[config.mk]
export PLATFORM = asap7
export DESIGN_NAME = cache_fill_fsm
export DESIGN_NICKNAME = d
export VERILOG_FILES = /design/src/rtl/cache_pkg.sv /design/src/rtl/fill_counter.sv /design/src/rtl/cache_fill_fsm.sv
export SDC_FILE = /design/constraint.sdc
export NUM_CORES = 1
export LEC_CHECK = 0
export BUFFER_PORTS_ARGS = -buffer_cell BUFx2_ASAP7_75t_R
export CAP_MARGIN = 20
export CORE_ASPECT_RATIO = 1.4
export CORE_MARGIN = 0.5
export CORE_UTILIZATION = 45
export CORNER = WC
export CTS_CLUSTER_SIZE = 20
export DETAILED_ROUTE_END_ITERATION = 6
export PLACE_DENSITY = 0.92
export SYNTH_ARGS = -nofsm -noshare
export SYNTH_HDL_FRONTEND = slang
export SYNTH_SLANG_ARGS = --single-unit
[constraint.sdc]
# times in ps, capacitances in fF
create_clock -name clk -period 400 [get_ports clk]
set_input_delay 40 -clock clk [delete_from_list [all_inputs] [get_ports clk]]
set_output_delay 40 -clock clk [all_outputs]
set_load 0.5 [all_outputs]
[src/rtl/cache_pkg.sv]
// cache_pkg: shared state encoding and block geometry for the cache fill controller
package cache_pkg;
  typedef enum logic [1:0] {IDLE = 2'd0, FILL = 2'd1, TAG = 2'd2} fill_state_e;
  localparam int WORDS_PER_BLOCK = 8;
  localparam int OFFSET_W = $clog2(WORDS_PER_BLOCK);
  localparam int BLOCK_OFFSET_BITS = 4;
endpackage

[src/rtl/fill_counter.sv]
// fill_counter: word counter with sync clear, enable, async reset and terminal-count flag
module fill_counter #(
  parameter int W = 4,
  parameter logic [W-1:0] TERMINAL = '0
) (
  input  logic         clk,
  input  logic         rst_n,
  input  logic         i_clr,
  input  logic         i_en,
  output logic [W-1:0] o_count,
  output logic         o_done
);
  logic [W-1:0] r_cnt;
  always_ff @(posedge clk or negedge rst_n)
    if (!rst_n) r_cnt <= '0;
    else if (i_clr) r_cnt <= '0;
    else if (i_en) r_cnt <= r_cnt + 1'b1;
  assign o_count = r_cnt;
  assign o_done = r_cnt == TERMINAL;
endmodule

[src/rtl/cache_fill_fsm.sv]
// cache_fill_fsm: fetches a missed block from pipelined memory into the data array,
// then writes the tag and releases the stall
module cache_fill_fsm #(
  parameter int WORDS_PER_BLOCK = cache_pkg::WORDS_PER_BLOCK,
  parameter int ADDR_W = 16
) (
  input  logic              clk,
  input  logic              rst_n,
  input  logic              miss_detected,
  input  logic [ADDR_W-1:0] miss_address,
  input  logic [15:0]       memory_data,
  input  logic              memory_data_valid,
  output logic              fsm_busy,
  output logic              memory_read_enable,
  output logic [ADDR_W-1:0] memory_address,
  output logic              write_data_array,
  output logic              write_tag_array,
  output logic [ADDR_W-1:0] cache_address,
  output logic [15:0]       cache_data
);
  import cache_pkg::*;
  localparam int CNT_W = $clog2(WORDS_PER_BLOCK) + 1;
  localparam logic [ADDR_W-1:0] BLK_MASK = ~ADDR_W'((1 << BLOCK_OFFSET_BITS) - 1);
  fill_state_e r_state, w_next;
  logic [ADDR_W-1:0] r_base, w_req_off, w_rsp_off;
  logic [CNT_W-1:0] w_req_cnt, w_rsp_cnt;
  logic w_req_done, w_rsp_last, w_idle, w_fill, w_rsp;
  assign w_idle = r_state == IDLE;
  assign w_fill = r_state == FILL;
  assign w_rsp = w_fill && memory_data_valid;
  // base has a zero block offset, so OR-ing the word offset never carries into the tag
  assign w_req_off = ADDR_W'({w_req_cnt, 1'b0});
  assign w_rsp_off = ADDR_W'({w_rsp_cnt, 1'b0});
  fill_counter #(.W(CNT_W), .TERMINAL(CNT_W'(WORDS_PER_BLOCK))) u_req_cnt (
    .clk(clk), .rst_n(rst_n), .i_clr(w_idle), .i_en(memory_read_enable),
    .o_count(w_req_cnt), .o_done(w_req_done)
  );
  fill_counter #(.W(CNT_W), .TERMINAL(CNT_W'(WORDS_PER_BLOCK - 1))) u_rsp_cnt (
    .clk(clk), .rst_n(rst_n), .i_clr(w_idle), .i_en(w_rsp),
    .o_count(w_rsp_cnt), .o_done(w_rsp_last)
  );
  always_ff @(posedge clk or negedge rst_n)
    if (!rst_n) begin
      r_state <= IDLE;
      r_base <= '0;
    end else begin
      r_state <= w_next;
      if (w_idle && miss_detected) r_base <= miss_address & BLK_MASK;
    end
  always_comb begin
    w_next = (w_idle && miss_detected) ? FILL :
             (w_rsp && w_rsp_last) ? TAG :
             (r_state == TAG) ? IDLE : r_state;
    fsm_busy = !w_idle;
    memory_read_enable = w_fill && !w_req_done;
    memory_address = memory_read_enable ? (r_base | w_req_off) : '0;
    write_data_array = w_rsp;
    write_tag_array = r_state == TAG;
    cache_address = w_rsp ? (r_base | w_rsp_off) : (fsm_busy ? r_base : '0);
    cache_data = w_rsp ? memory_data : '0;
  end
endmodule

# After elaboration in Yosys (flattened, before gate mapping)
# Index checks and enable logic that the tools add are counted.
[word_totals]
in_bits = 36
reg_bits = 22
out_inout_bits = 52
[op_classes]
muxes = 11
reduce_logical = 10
n_eq_ne = 4
add_sub_neg = 2
bitwise_logic = 2
[op_table]
columns = ["operator", "count"]
rows = [
  ["$mux W16", 4],
  ["$or A16 B5 Y16", 2],
  ["$mux W4", 4],
  ["$add A4 B1 Y4 const B", 2],
  ["$mux W2", 3],
  ["$eq A4 B3 Y1 const B", 1],
  ["$eq A4 B4 Y1 const B", 1],
  ["$logic_and A1 B1 Y1", 4],
  ["$reduce_bool A2 Y1", 2],
  ["$reduce_bool A3 Y1", 1],
  ["$eq A2 B1 Y1 const B", 1],
  ["$eq A2 B2 Y1 const B", 1],
  ["$logic_not A1 Y1", 2],
  ["$logic_not A2 Y1", 1],
]

# Logic depth before layout (Yosys ltp)
# Gate-level depths: netlist (run 1).
[depth]
depth_word = 5
depth_mapped = 8
depth_no_buf = 5

# Cells and area by module
# A second synthesis (run 1) with hierarchy kept.
[hier_totals]
hier_cells = 180
area_unflattened_um2 = 22.818
[modules_own_cells]
columns = ["mod", "area_each_um2", "seq_area_each_um2", "cells_per_inst", "n_inst"]
rows = [
  ["cache_fill_fsm", 16.155, 5.307, 131, 1],
  ["fill_counter (u_req_cnt)", 3.368, 1.516, 24, 1],
  ["fill_counter (u_rsp_cnt)", 3.295, 1.516, 25, 1],
]

# Least setup slack after synthesis (run 1)
# No wires, ideal clock.
[synth_timing]
path_type = "register to output"
start = "reg r_state[0]"
end = "out memory_address[4]"
path_slack_ps = 38.8
arrival_ps = 321.2
path_stages_with_launch = 6
path_cell_list = "DFFASRHQNx1 > INVx1 > NAND2x1 > OR2x2 > BUFx3 > AOI21x1"
[synth_via]
elab_chain_cells = 3
[synth_rtl]
columns = ["item", "line", "text"]
rows = [
  ["from (decl)", "cache_fill_fsm.sv:24", "fill_state_e r_state, w_next;"],
  ["from (signal assigned)", "cache_fill_fsm.sv:47", "r_state <= w_next;"],
  ["$eq A2 B1 Y1", "cache_fill_fsm.sv:29", "assign w_fill = r_state == FILL;"],
  ["$logic_and A1 B1 Y1", "cache_fill_fsm.sv:55", "memory_read_enable = w_fill && !w_req_done;"],
  ["$mux W16", "cache_fill_fsm.sv:56", "memory_address = memory_read_enable ? (r_base | w_req_off) : '0;"],
  ["to (decl)", "cache_fill_fsm.sv:15", "output logic [ADDR_W-1:0] memory_address,"],
]
# No other way between the ends.

# Worst setup path after layout (run 1)
[layout_timing]
start = "reg r_state[1]"
end = "out cache_address[4]"
[layout_via]
elab_chain_cells = 3
elab_cells_between_ends = 5
classes_between = "1 x eq/ne; 2 x mux; 2 x reduce/logical"
[layout_rtl]
columns = ["item", "line", "text"]
rows = [
  ["$logic_not A2 Y1 / $eq A2 B1 Y1 (equally long branches)", "cache_fill_fsm.sv:28, cache_fill_fsm.sv:29", ""],
  ["$mux W16 / $logic_and A1 B1 Y1 (equally long branches)", "cache_fill_fsm.sv:59, cache_fill_fsm.sv:30", ""],
  ["$mux W16 *", "cache_fill_fsm.sv:59", "cache_address = w_rsp ? (r_base | w_rsp_off) : (fsm_busy ? r_base : '0);"],
  ["to (decl)", "cache_fill_fsm.sv:18", "output logic [ADDR_W-1:0] cache_address,"],
]
# Mark *: on every way between the ends. The rest lies on a longest branch, timed or not.

==> results of run 1 <==
[registers in the layout (all words and copies together) (netlist names)]
signal             flops
r_state                2
u_req_cnt.o_count      4
u_rsp_cnt.o_count      4
r_base                12
[synth_stat cells]
| library cell | instances |
|---|---|
| AND2x2_ASAP7_75t_R | 19 |
| AND3x1_ASAP7_75t_R | 3 |
| AND4x1_ASAP7_75t_R | 1 |
| AO21x1_ASAP7_75t_R | 19 |
| AO22x1_ASAP7_75t_R | 1 |
| AOI21x1_ASAP7_75t_R | 2 |
| BUFx2_ASAP7_75t_R | 6 |
| BUFx3_ASAP7_75t_R | 4 |
| BUFx4f_ASAP7_75t_R | 1 |
| BUFx6f_ASAP7_75t_R | 2 |
| DFFASRHQNx1_ASAP7_75t_R | 22 |
| INVx1_ASAP7_75t_R | 8 |
| INVx2_ASAP7_75t_R | 1 |
| INVx3_ASAP7_75t_R | 1 |
| INVx4_ASAP7_75t_R | 1 |
| NAND2x1_ASAP7_75t_R | 3 |
| NOR2x1_ASAP7_75t_R | 43 |
| OA211x2_ASAP7_75t_R | 1 |
| OA21x2_ASAP7_75t_R | 2 |
| OAI21x1_ASAP7_75t_R | 3 |
| OAI22x1_ASAP7_75t_R | 1 |
| OR2x2_ASAP7_75t_R | 2 |
| OR3x1_ASAP7_75t_R | 5 |
| OR4x1_ASAP7_75t_R | 1 |
| TIEHIx1_ASAP7_75t_R | 1 |
| TIELOx1_ASAP7_75t_R | 1 |
| XNOR2x2_ASAP7_75t_R | 1 |
[timing repair]
action	in CTS	in global routing
setup endpoints to repair	46	34
setup buffers	10	2
pin swaps	4	2
hold endpoints to repair	34	0
gates resized for setup	26	1
hold buffers	13	0
cloned	2	0
[placed cells by master (no fill, tap or decap), types with 2 or more instances in the layout]
cell and count:
AND2x2_ASAP7_75t_R 18, AND3x1_ASAP7_75t_R 3, AO21x1_ASAP7_75t_R 19, AOI21x1_ASAP7_75t_R 2, BUFx2_ASAP7_75t_R 94, BUFx3_ASAP7_75t_R 21
DFFASRHQNx1_ASAP7_75t_R 22, INVx1_ASAP7_75t_R 8, INVx2_ASAP7_75t_R 2, NAND2x1_ASAP7_75t_R 2, NOR2x1_ASAP7_75t_R 43, OA21x2_ASAP7_75t_R 2
OAI21x1_ASAP7_75t_R 3, OR2x6_ASAP7_75t_R 2, OR3x1_ASAP7_75t_R 5, TIEHIx1_ASAP7_75t_R 22, TIELOx1_ASAP7_75t_R 2
[final timing paths]
path | start | to | slack [ps] | cells past startpoint
setup / recovery | r_state[1]$_DFFE_PN0P_ | cache_address[4] | -10 | 6
hold / removal | rst_n | r_base[8]$_DFFE_PN0P_ | 4 | 2
setup reg to reg | r_state[1]$_DFFE_PN0P_ | u_rsp_cnt.o_count[3]$_DFFE_PN0P_ | 2 | 8
hold reg to reg | u_req_cnt.o_count[3]$_DFFE_PN0P_ | u_req_cnt.o_count[3]$_DFFE_PN0P_ | 110 | 2
max in group asynchronous | rst_n | u_rsp_cnt.o_count[2]$_DFFE_PN0P_ | 353 | 2
min in group clk | miss_address[8] | r_base[8]$_DFFE_PN0P_ | 16 | 3
[final cells by class]
class                      instances  area (sq um)  area share [%]
timing repair inverter             1       0.05832          0.1901
tap                               58         1.691           5.513
sequential                        22         8.340           27.19
timing repair buffer             113         8.588           27.99
inverter                          11        0.5686           1.854
tie                               24         1.050           3.422
multi-input combinational        108         10.16           33.13
clock buffer                       3        0.2187          0.7129
[critical path: cells and delay by family, from the launching register on]
kind,cells,cell delay [ps]
buffers and inverters,4,122
AO/OA/AOI/OAI,1,22
AND/OR/NAND/NOR,1,58
flip-flops,1,98
[kinds of logic after synthesis]
family	synth area share, %
xor gates and xnor gates	0.8035
DFF	41.78
buffers and inverters	8.839
and+or+nand+nor	33.89
other	0.4383
AOI/OAI and AO/OA	14.24
[through the flow]
step	setup WS (ps)	hold WS (ps)	utilization [%]	power [W]
2_1_floorplan	38.84	11.75	-	0.0002795
3_3_place_gp	29.45	71.11	64.01	0.0003521
3_5_place_dp	26.06	71.93	64.01	0.0003558
4_1_cts	-14.15	5.588	70.07	0.0004072
5_1_grt	-21.63	4.534	70.44	0.0004254
6_report	-10.31	4.221	70.44	0.0004078
[power breakdown]
group,leakage [nW],switching [W],internal (W)
clock network,2.83,0.0000140,0.00000609
logic,292,0.000118,0.000155
registers,50.9,0.0000275,0.0000864
[metal layers]
metal | share of wire, % | global-route usage, % | wire length, um | up-vias
M7 | 0 | 0 | 0 | -
M6 | 0 | 0 | 0 | 0
M3 | 52 | 20.61 | 225 | 118
M2 | 32 | 17.68 | 138 | 896
M5 | 4.4 | 3.965 | 19 | 0
M1 | - | - | - | 714
M4 | 11 | 1.981 | 47 | 31
==> metrics.txt, run 1 <==
# TYPE chip_impl_metric gauge
chip_impl_metric{name="ys_seq_area_share",unit="%"} 41.78
chip_impl_metric{name="io_pins",unit=""} 88
chip_impl_info{name="min-delay-path-class",value="in2async"} 1
chip_impl_metric{name="h_tree_lvls",unit=""} 1
chip_impl_metric{name="maximum_clock_path_buffer_count",unit=""} 2
chip_impl_metric{name="clk_transition_reported_paths",unit="ps"} 55
chip_impl_metric{name="max_freq",unit="MHz"} 2437
chip_impl_metric{name="proportion_of_netlist_area_held_by_the_largest_area_contributor",unit="%"} 41.78
chip_impl_metric{name="grt-ovfl-total",unit=""} 0
chip_impl_metric{name="post_synth_instance_area",unit="sq um"} 19.96
chip_impl_metric{name="worst_slew_pin_slew",unit="ps"} 146.3
chip_impl_metric{name="finalClockSkew",unit="ps"} 7.600
chip_impl_metric{name="route.vias.total",unit=""} 1759
chip_impl_metric{name="layout.cells.non_filler",unit=""} 340
chip_impl_info{name="timing.critical_path.slowest_stage_cell",value="DFFASRHQNx1_ASAP7_75t_R"} 1
chip_impl_metric{name="critPathMaxFanout",unit=""} 5
chip_impl_metric{name="chip_height",unit="um"} 8.879
chip_impl_metric{name="grt_pass1_vias",unit=""} 1675
chip_impl_metric{name="placed_cells",unit=""} 310
chip_impl_metric{name="drt_first_pass_iters",unit=""} 4
chip_impl_metric{name="share_of_the_cycle_needed_by_the_critical_path_after_routing",unit="%"} 102.6
chip_impl_metric{name="synthesis.instances",unit=""} 155
chip_impl_metric{name="detail_route.iter0.violations",unit=""} 65
chip_impl_metric{name="buffer_ports.inserted",unit=""} 81
chip_impl_metric{name="drt-total-wl",unit="um"} 432
chip_impl_metric{name="grt_pass1_wl",unit="um"} 685
chip_impl_metric{name="timing.max_cap.violations",unit=""} 0
chip_impl_metric{name="detail-route-antenna-nets",unit=""} 0
chip_impl_metric{name="power.density_cell_area",unit="nW/um^2"} 13290
chip_impl_metric{name="design.die.area",unit="sq um"} 58.85
chip_impl_metric{name="largest_net_degree_at_the_start_of_global_routing",unit=""} 26
chip_impl_info{name="top_cell_type_by_total_area_after_synthesis",value="DFFASRHQNx1_ASAP7_75t_R"} 1
chip_impl_metric{name="final_hold_viol_count",unit=""} 0
chip_impl_metric{name="layout.filler_cells",unit=""} 235
chip_impl_info{name="failed_checks",value="negative setup slack"} 1
chip_impl_metric{name="worst_slew_margin_rel",unit="%"} 54.27
chip_impl_metric{name="antenna-diode-count",unit=""} 0
chip_impl_metric{name="core.rowCount",unit=""} 29
chip_impl_metric{name="track_usage",unit="%"} 9.168
chip_impl_metric{name="max_stage_delay",unit="ps"} 98
chip_impl_info{name="grt_setup_unrepaired",value="true"} 1
chip_impl_metric{name="synthDistinctLibCells",unit=""} 27
chip_impl_metric{name="final_design_area_no_fill",unit="sq um"} 30.68
chip_impl_metric{name="layout-drive-gt1-share",unit="%"} 52.48
chip_impl_metric{name="setup_total_negative_slack",unit="ps"} -114.4
chip_impl_metric{name="synthesis.area_per_instance",unit="sq um"} 0.1288
chip_impl_metric{name="worst_ep_required_time",unit="ps"} 360
chip_impl_info{name="worst_path_most_repeated_cell",value="BUFx3_ASAP7_75t_R"} 1
chip_impl_metric{name="postLayoutSetupSlackWorst",unit="ps"} -10.31
chip_impl_metric{name="drc_errors_left",unit=""} 0
chip_impl_metric{name="cts_made_buffers",unit=""} 3
chip_impl_metric{name="insertion_delay_to_the_later_sink_of_the_worst_skew_pair",unit="ps"} 69
chip_impl_metric{name="die_outline_width",unit="um"} 6.628
chip_impl_metric{name="worst-endpoint-arrival",unit="ps"} 370
chip_impl_metric{name="slew_viol_final",unit=""} 0
chip_impl_info{name="tritoncts",value="done"} 1
chip_impl_metric{name="placedInstanceArea",unit="sq um"} 27.88
chip_impl_metric{name="detail_route.vias_per_cell",unit=""} 5.174
chip_impl_info{name="post_synth_main_area_contributors",value="DFFASRHQNx1_ASAP7_75t_R 42%, NOR2x1_ASAP7_75t_R 19%, AND2x2_ASAP7_75t_R 8.3%"} 1
chip_impl_metric{name="design.core.area",unit="sq um"} 43.55
chip_impl_info{name="cp_cell_sequence",value="BUFx3, INVx4, OR3x1, BUFx3, OAI22x1, BUFx3"} 1
chip_impl_metric{name="synth_warnings",unit=""} 1
chip_impl_info{name="worstSetupEndpointType",value="output pin"} 1
chip_impl_info{name="clockRootBuffer",value="BUFx2_ASAP7_75t_R"} 1
chip_impl_metric{name="power.ir.vdd_worst",unit="V"} 0.006691
chip_impl_metric{name="postSynthRegisterBits",unit=""} 22
chip_impl_info{name="outcome",value="finished, violations left"} 1
chip_impl_metric{name="post-dp-hpwl",unit="um"} 316.9
chip_impl_metric{name="post_drt_wl_per_cell",unit="um"} 1.271
chip_impl_metric{name="flow.area_growth_from_synthesis",unit="%"} 53.69
chip_impl_metric{name="total_leakage_power",unit="nW"} 345.6
chip_impl_metric{name="nets",unit=""} 320
chip_impl_info{name="timing_worst_setup_path_type",value="reg2out"} 1
chip_impl_metric{name="finalWeightedCongestion",unit=""} 0.5188
chip_impl_metric{name="final.min_clock_period",unit="ps"} 410.3
chip_impl_metric{name="final-setup-viol-count",unit=""} 25
chip_impl_metric{name="sink_count_of_the_clock_tree",unit=""} 22
chip_impl_info{name="critical_path.startpoint_type",value="flop"} 1
chip_impl_metric{name="starting_density",unit="%"} 45.83
Power figures use the tool's default switching activity.
==> run 2: changes to the inputs <==
==> constraint.sdc (replaced) <==
# times in ps, capacitances in fF
create_clock -name clk -period 410 [get_ports clk]
set_input_delay 41 -clock clk [delete_from_list [all_inputs] [get_ports clk]]
set_output_delay 41 -clock clk [all_outputs]
set_load 0.5 [all_outputs]
==> run 2 against run 1 <==
  * The flow still finishes with violations (negative setup slack)
  * Via count increased by 3.5%
  * Non-clock buffer count increased by 4
  * Routed wire length increased by 5.3%
  * Flip-flop and latch count unchanged
  * Critical path depth decreased by 1
  * Clock skew decreased by 1.0 ps
  * Global-route usage increased by 0.47 points
  * Combinational power about the same
  * Worst hold slack improved by 0.35 ps
  * Critical path type unchanged
==> metrics.txt, run 2 (same netlist as run 1, synthesis figures left out) <==
# TYPE chip_impl_metric gauge
chip_impl_metric{name="drt-total-wl",unit="um"} 455
chip_impl_metric{name="insertion_delay_to_the_later_sink_of_the_worst_skew_pair",unit="ps"} 69
chip_impl_metric{name="buffer_ports.inserted",unit=""} 81
chip_impl_metric{name="h_tree_lvls",unit=""} 1
chip_impl_info{name="max_flop_register",value="r_base"} 1
chip_impl_metric{name="drc_errors_left",unit=""} 0
chip_impl_info{name="cp_cell_sequence",value="BUFx3, OR3x1, INVx2, AND2x2, BUFx3"} 1
chip_impl_metric{name="power.ir.vdd_worst",unit="V"} 0.006381
chip_impl_metric{name="layout.cells.non_filler",unit=""} 344
chip_impl_metric{name="worst_slew_margin_rel",unit="%"} 55.00
chip_impl_metric{name="m3_length",unit="um"} 238
chip_impl_metric{name="route.vias.total",unit=""} 1821
chip_impl_metric{name="postLayoutSetupSlackWorst",unit="ps"} -7.454
chip_impl_metric{name="detail_route.vias_per_cell",unit=""} 5.294
chip_impl_metric{name="flow.area_growth_from_synthesis",unit="%"} 54.71
chip_impl_metric{name="maximum_clock_path_buffer_count",unit=""} 2
chip_impl_info{name="clockRootBuffer",value="BUFx2_ASAP7_75t_R"} 1
chip_impl_metric{name="route.layer.m2.wl",unit="um"} 146
chip_impl_metric{name="final-setup-viol-count",unit=""} 19
chip_impl_metric{name="grt_pass1_vias",unit=""} 1763
chip_impl_metric{name="cts_made_buffers",unit=""} 3
chip_impl_info{name="worst_path_most_repeated_cell",value="BUFx3_ASAP7_75t_R"} 1
chip_impl_metric{name="finalClockSkew",unit="ps"} 6.577
chip_impl_info{name="min-delay-path-class",value="in2async"} 1
chip_impl_metric{name="largest_net_degree_at_the_start_of_global_routing",unit=""} 26
chip_impl_metric{name="total_leakage_power",unit="nW"} 346.5
chip_impl_metric{name="grt_pass1_wl",unit="um"} 721
chip_impl_info{name="failed_checks",value="negative setup slack"} 1
chip_impl_info{name="timing_worst_setup_path_type",value="reg2out"} 1
chip_impl_metric{name="post-layout-total-power",unit="W"} 0.0004032
chip_impl_metric{name="nets",unit=""} 324
chip_impl_metric{name="placed_cells",unit=""} 309
chip_impl_metric{name="io_pins",unit=""} 88
chip_impl_metric{name="clk_transition_reported_paths",unit="ps"} 56
chip_impl_metric{name="cp.buffers_inverters",unit=""} 3
chip_impl_metric{name="post_drt_wl_per_cell",unit="um"} 1.323
chip_impl_metric{name="drt_first_pass_iters",unit=""} 2
chip_impl_metric{name="track_usage",unit="%"} 9.642
chip_impl_metric{name="detail-route-antenna-nets",unit=""} 0
chip_impl_metric{name="worst_slew_pin_slew",unit="ps"} 144.0
chip_impl_metric{name="final_hold_viol_count",unit=""} 0
chip_impl_metric{name="max_stage_delay",unit="ps"} 106
chip_impl_metric{name="post-dp-hpwl",unit="um"} 321.3
chip_impl_metric{name="grt-ovfl-total",unit=""} 0
chip_impl_metric{name="sink_count_of_the_clock_tree",unit=""} 22
chip_impl_info{name="top_library_cells_by_usage_in_the_layout_fill_and_taps_aside",value="107 x BUFx2_ASAP7_75t_R, 43 x NOR2x1_ASAP7_75t_R, 22 x DFFASRHQNx1_ASAP7_75t_R, 22 x TIEHIx1_ASAP7_75t_R, 19 x AO21x1_ASAP7_75t_R"} 1
chip_impl_metric{name="chip_height",unit="um"} 8.879
chip_impl_metric{name="power.density_cell_area",unit="nW/um^2"} 13060
chip_impl_info{name="timing.critical_path.slowest_stage_cell",value="DFFASRHQNx1_ASAP7_75t_R"} 1
chip_impl_metric{name="detailroute.wirelength.m4",unit="um"} 52
chip_impl_metric{name="share_of_the_cycle_needed_by_the_critical_path_after_routing",unit="%"} 101.8
chip_impl_info{name="layout_commonest_cell",value="BUFx2_ASAP7_75t_R"} 1
chip_impl_metric{name="finalCoreUtilization",unit="%"} 70.91
chip_impl_metric{name="max_freq",unit="MHz"} 2395
chip_impl_metric{name="design.core.area",unit="sq um"} 43.55
chip_impl_metric{name="core.rowCount",unit=""} 29
chip_impl_metric{name="setup_total_negative_slack",unit="ps"} -62.31
chip_impl_metric{name="timing.max_cap.violations",unit=""} 0
chip_impl_metric{name="slew_viol_final",unit=""} 0
chip_impl_info{name="critical_path.startpoint_type",value="flop"} 1
chip_impl_metric{name="antenna-diode-count",unit=""} 0
chip_impl_info{name="grt_setup_unrepaired",value="true"} 1
chip_impl_metric{name="layout-drive-gt1-share",unit="%"} 53.50
chip_impl_metric{name="worst_ep_required_time",unit="ps"} 369
chip_impl_info{name="tritoncts",value="done"} 1
chip_impl_metric{name="die_outline_width",unit="um"} 6.628
chip_impl_metric{name="design.die.area",unit="sq um"} 58.85
chip_impl_info{name="worstSetupEndpointType",value="output pin"} 1
chip_impl_metric{name="worst-endpoint-arrival",unit="ps"} 376
chip_impl_metric{name="largest_register_ffs",unit=""} 12
chip_impl_metric{name="finalWeightedCongestion",unit=""} 0.5185
chip_impl_metric{name="finalHoldWorstSlack",unit="ps"} 4.576
chip_impl_info{name="gate_family_responsible_for_the_most_delay_along_the_worst_path",value="flip-flops"} 1
chip_impl_metric{name="critPathMaxFanout",unit=""} 10
chip_impl_info{name="outcome",value="finished, violations left"} 1
chip_impl_metric{name="final.min_clock_period",unit="ps"} 417.5
chip_impl_metric{name="starting_density",unit="%"} 45.83
chip_impl_metric{name="detail_route.iter0.violations",unit=""} 30
chip_impl_metric{name="layout.filler_cells",unit=""} 235
run 2: through the flow:
stage	instance area, sq um	worst slack [ps]
floorplan	20.92	47.84
global placement	27.80	30.76
detailed placement	27.80	23.88
CTS	30.59	-3.366
global route	30.88	-18.52
finish	30.88	-7.454
run 2: final timing paths:
path                                                  startpoint                          endpoint  slack, ps  cells past startpoint
worst max register to register            r_state[0]$_DFFE_PN0P_  u_rsp_cnt.o_count[1]$_DFFE_PN0P_         13                      7
worst max-delay path                      r_state[0]$_DFFE_PN0P_                    cache_data[12]         -7                      5
max in group asynchronous                                  rst_n            r_base[14]$_DFFE_PN0P_        365                      2
worst min register to register  u_req_cnt.o_count[3]$_DFFE_PN0P_  u_req_cnt.o_count[3]$_DFFE_PN0P_        112                      2
worst min-delay path                                       rst_n             r_base[5]$_DFFE_PN0P_          5                      2
min in group clk                                 miss_address[8]             r_base[8]$_DFFE_PN0P_         17                      3
run 2: per-layer routing:
layer  vias to the layer above  share of wire (%)  GRT usage [%]
M7                           -                  0              0
M6                           0                  0              0
M5                           0                4.0          3.749
M4                          29                 11          2.348
M3                         140                 52          21.42
M2                         930                 32          19.11
M1                         722                  -              -
run 2: what timing repair did:
item,4_1_cts,5_1_grt
gates resized for setup,15,4
cloned,2,0
endpoints found under the hold margin,34,0
endpoints found under the setup margin,34,37
setup buffers,14,3
hold buffers,13,0
pin swaps,6,3
run 2: power by group:
group / internal, W / leakage (nW) / switching, W
registers: 0.0000843 / 50.9 / 0.0000263
logic: 0.000154 / 293 / 0.000118
clock network: 0.00000595 / 2.83 / 0.0000142
run 2: area by class of cell:
class                      count  area [sq um]  area share [%]
inverter                      11        0.5832           1.889
clock buffer                   3        0.2187          0.7082
timing repair inverter         1       0.05832          0.1889
tap                           58         1.691           5.477
timing repair buffer         117         8.748           28.33
tie                           24         1.050           3.399
sequential                    22         8.340           27.01
multi-input combinational    108         10.19           33.00
==> run 3: changes to the inputs <==
--- a/config.mk
+++ b/config.mk
@@ -14,6 +14,7 @@
 export CTS_CLUSTER_SIZE = 20
 export DETAILED_ROUTE_END_ITERATION = 6
 export PLACE_DENSITY = 0.92
+export SKIP_CTS_REPAIR_TIMING = 1
 export SYNTH_ARGS = -nofsm -noshare
 export SYNTH_HDL_FRONTEND = slang
 export SYNTH_SLANG_ARGS = --single-unit
==> run 3 against run 2 <==
  * The flow still finishes with violations (negative setup slack)
  * Sequential power is essentially flat
  * Final area up 0.33%
  * Via count down 1.7%
  * Critical path depth unchanged
  * Sequential share of layout area down 0.089 points
  * Flip-flop and latch count stayed put
  * Fmax down 1.5%
  * Worst hold slack gained 0.21 ps
  * Largest power group unchanged
  * Highest routed layer unchanged
==> metrics.txt, run 3 (same netlist as run 1, synthesis figures left out) <==
# TYPE chip_impl_metric gauge
chip_impl_metric{name="maximum_clock_path_buffer_count",unit=""} 2
chip_impl_metric{name="detail-route-antenna-nets",unit=""} 0
chip_impl_metric{name="drt-total-wl",unit="um"} 451
chip_impl_metric{name="finalWeightedCongestion",unit=""} 0.5185
chip_impl_metric{name="buffer_ports.inserted",unit=""} 81
chip_impl_metric{name="final-setup-viol-count",unit=""} 20
chip_impl_metric{name="layout-drive-gt1-share",unit="%"} 52.69
chip_impl_metric{name="final.min_clock_period",unit="ps"} 423.7
chip_impl_metric{name="route.layer.m2.wl",unit="um"} 145
chip_impl_metric{name="track_usage",unit="%"} 8.362
chip_impl_info{name="top_library_cells_by_usage_in_the_layout_fill_and_taps_aside",value="96 x BUFx2_ASAP7_75t_R, 40 x NOR2x1_ASAP7_75t_R, 22 x DFFASRHQNx1_ASAP7_75t_R, 22 x TIEHIx1_ASAP7_75t_R, 19 x AO21x1_ASAP7_75t_R"} 1
chip_impl_metric{name="finalClockSkew",unit="ps"} 5.635
chip_impl_metric{name="detail_route.iter0.violations",unit=""} 26
chip_impl_info{name="clockRootBuffer",value="BUFx2_ASAP7_75t_R"} 1
chip_impl_metric{name="chip_height",unit="um"} 8.879
chip_impl_metric{name="grt_pass1_vias",unit=""} 1586
chip_impl_metric{name="m3_length",unit="um"} 236
chip_impl_metric{name="drc_errors_left",unit=""} 0
chip_impl_info{name="tritoncts",value="done"} 1
chip_impl_info{name="min-delay-path-class",value="in2async"} 1
chip_impl_info{name="cp_cell_sequence",value="BUFx3, OR3x2, INVx1, AND2x2, BUFx2"} 1
chip_impl_metric{name="share_of_the_cycle_needed_by_the_critical_path_after_routing",unit="%"} 103.3
chip_impl_metric{name="critPathMaxFanout",unit=""} 4
chip_impl_info{name="timing_worst_setup_path_type",value="reg2out"} 1
chip_impl_metric{name="placedInstanceArea",unit="sq um"} 27.80
chip_impl_metric{name="layout.filler_cells",unit=""} 231
chip_impl_metric{name="starting_density",unit="%"} 45.83
chip_impl_info{name="outcome",value="finished, violations left"} 1
chip_impl_metric{name="timing.max_cap.violations",unit=""} 0
chip_impl_metric{name="finalCoreUtilization",unit="%"} 71.14
chip_impl_metric{name="max_freq",unit="MHz"} 2360
chip_impl_metric{name="internal-power",unit="W"} 0.0002459
chip_impl_metric{name="h_tree_lvls",unit=""} 1
chip_impl_metric{name="power.ir.vdd_worst",unit="V"} 0.006595
chip_impl_metric{name="max_stage_delay",unit="ps"} 104
chip_impl_metric{name="sink_count_of_the_clock_tree",unit=""} 22
chip_impl_metric{name="post_drt_wl_per_cell",unit="um"} 1.338
chip_impl_metric{name="grt-ovfl-total",unit=""} 0
chip_impl_metric{name="detail_route.vias_per_cell",unit=""} 5.312
chip_impl_metric{name="die_outline_width",unit="um"} 6.628
chip_impl_info{name="grt_setup_unrepaired",value="true"} 1
chip_impl_info{name="worstSetupEndpointType",value="output pin"} 1
chip_impl_metric{name="worst-endpoint-arrival",unit="ps"} 383
chip_impl_metric{name="largest_register_ffs",unit=""} 12
chip_impl_metric{name="power.density_cell_area",unit="nW/um^2"} 13160
chip_impl_metric{name="flow.area_growth_from_synthesis",unit="%"} 55.22
chip_impl_metric{name="clk_transition_reported_paths",unit="ps"} 54
chip_impl_metric{name="route.vias.total",unit=""} 1790
chip_impl_metric{name="core.rowCount",unit=""} 29
chip_impl_metric{name="slew_viol_final",unit=""} 0
chip_impl_info{name="failed_checks",value="negative setup slack"} 1
chip_impl_metric{name="pwr-share-clk",unit="%"} 4.9
chip_impl_info{name="max_flop_register",value="r_base"} 1
chip_impl_info{name="timing.critical_path.slowest_stage_cell",value="DFFASRHQNx1_ASAP7_75t_R"} 1
chip_impl_metric{name="drt_first_pass_iters",unit=""} 2
chip_impl_metric{name="combPwrFrac",unit="%"} 67.6
chip_impl_metric{name="r2r.worst_path.cells",unit=""} 6
chip_impl_metric{name="design.core.area",unit="sq um"} 43.55
chip_impl_metric{name="total_leakage_power",unit="nW"} 352.5
chip_impl_metric{name="nets",unit=""} 317
chip_impl_metric{name="detailroute.wirelength.m4",unit="um"} 51
chip_impl_metric{name="worst_slew_pin_slew",unit="ps"} 144.1
chip_impl_metric{name="cts_made_buffers",unit=""} 3
chip_impl_info{name="critical_path.startpoint_type",value="flop"} 1
chip_impl_metric{name="worst_ep_required_time",unit="ps"} 369
chip_impl_metric{name="power.switching",unit="W"} 0.0001616
chip_impl_info{name="layout_commonest_cell",value="BUFx2_ASAP7_75t_R"} 1
chip_impl_metric{name="insertion_delay_to_the_later_sink_of_the_worst_skew_pair",unit="ps"} 69
chip_impl_metric{name="worst_slew_margin_rel",unit="%"} 54.96
chip_impl_metric{name="design.die.area",unit="sq um"} 58.85
chip_impl_metric{name="antenna-diode-count",unit=""} 0
chip_impl_metric{name="io_pins",unit=""} 88
chip_impl_metric{name="postLayoutSetupSlackWorst",unit="ps"} -13.68
chip_impl_metric{name="post-dp-hpwl",unit="um"} 321.3
chip_impl_metric{name="final_hold_viol_count",unit=""} 0
chip_impl_metric{name="largest_net_degree_at_the_start_of_global_routing",unit=""} 26
chip_impl_metric{name="power.share.switching",unit="%"} 39.62
chip_impl_metric{name="grt_pass1_wl",unit="um"} 630
chip_impl_metric{name="sequentialPowerShare",unit="%"} 27.5
chip_impl_metric{name="final_design_area_no_fill",unit="sq um"} 30.98
## run 3: stage by stage
stage               total power (W)  std cells  setup TNS [ps]  hold WS [ps]  setup slack, ps
floorplan                 0.0002727        177               0         12.75            47.84
global placement          0.0003427        309               0         72.52            30.76
detailed placement        0.0003466        309               0         72.71            23.88
CTS                       0.0003657        312           -1309        -15.52           -61.74
global route              0.0004244        337          -534.9         6.373           -26.81
finish                    0.0004079        337          -148.6         4.789           -13.68
## run 3: area by class of cell
class                      instances  area, sq um  area share [%]
inverter                          11       0.5686           1.835
timing repair inverter             2       0.1166          0.3765
multi-input combinational        108        10.47           33.79
tie                               24        1.050           3.388
tap                               58        1.691           5.459
sequential                        22        8.340           26.92
clock buffer                       3       0.2187          0.7059
timing repair buffer             109        8.529           27.53
## run 3: worst paths after layout
kind,start,end,slack [ps]
min reg2reg,u_rsp_cnt.o_count[1]$_DFFE_PN0P_,u_rsp_cnt.o_count[1]$_DFFE_PN0P_,117
max reg2reg,r_state[0]$_DFFE_PN0P_,u_rsp_cnt.o_count[3]$_DFFE_PN0P_,32
min in group clk,miss_address[4],r_base[4]$_DFFE_PN0P_,18
max in group asynchronous,rst_n,u_req_cnt.o_count[1]$_DFFE_PN0P_,365
min,rst_n,r_base[5]$_DFFE_PN0P_,5
max,r_state[0]$_DFFE_PN0P_,cache_data[0],-14
## run 3: layer usage
| metal | share of wire (%) | track usage (%) |
|---|---|---|
| M4 | 11 | 2.715 |
| M6 | 0 | 0 |
| M5 | 3.8 | 3.965 |
| M2 | 32 | 16.62 |
| M7 | 0 | 0 |
| M3 | 52 | 17.50 |
## run 3: power groups by stage
stage	sequential (W)	clock, W	combinational, W
2_1_floorplan	0.000110	0	0.000163
3_3_place_gp	0.000115	0	0.000227
3_5_place_dp	0.000116	0	0.000231
4_1_cts	0.000114	0.0000199	0.000231
5_1_grt	0.000114	0.0000214	0.000289
6_report	0.000112	0.0000200	0.000276
## run 3: critical path, delay by kind of cell, from the launching register on
kind	cells	cell delay, ps
AND/OR/NAND/NOR	2	109
flip-flops	1	104
buffers and inverters	3	100
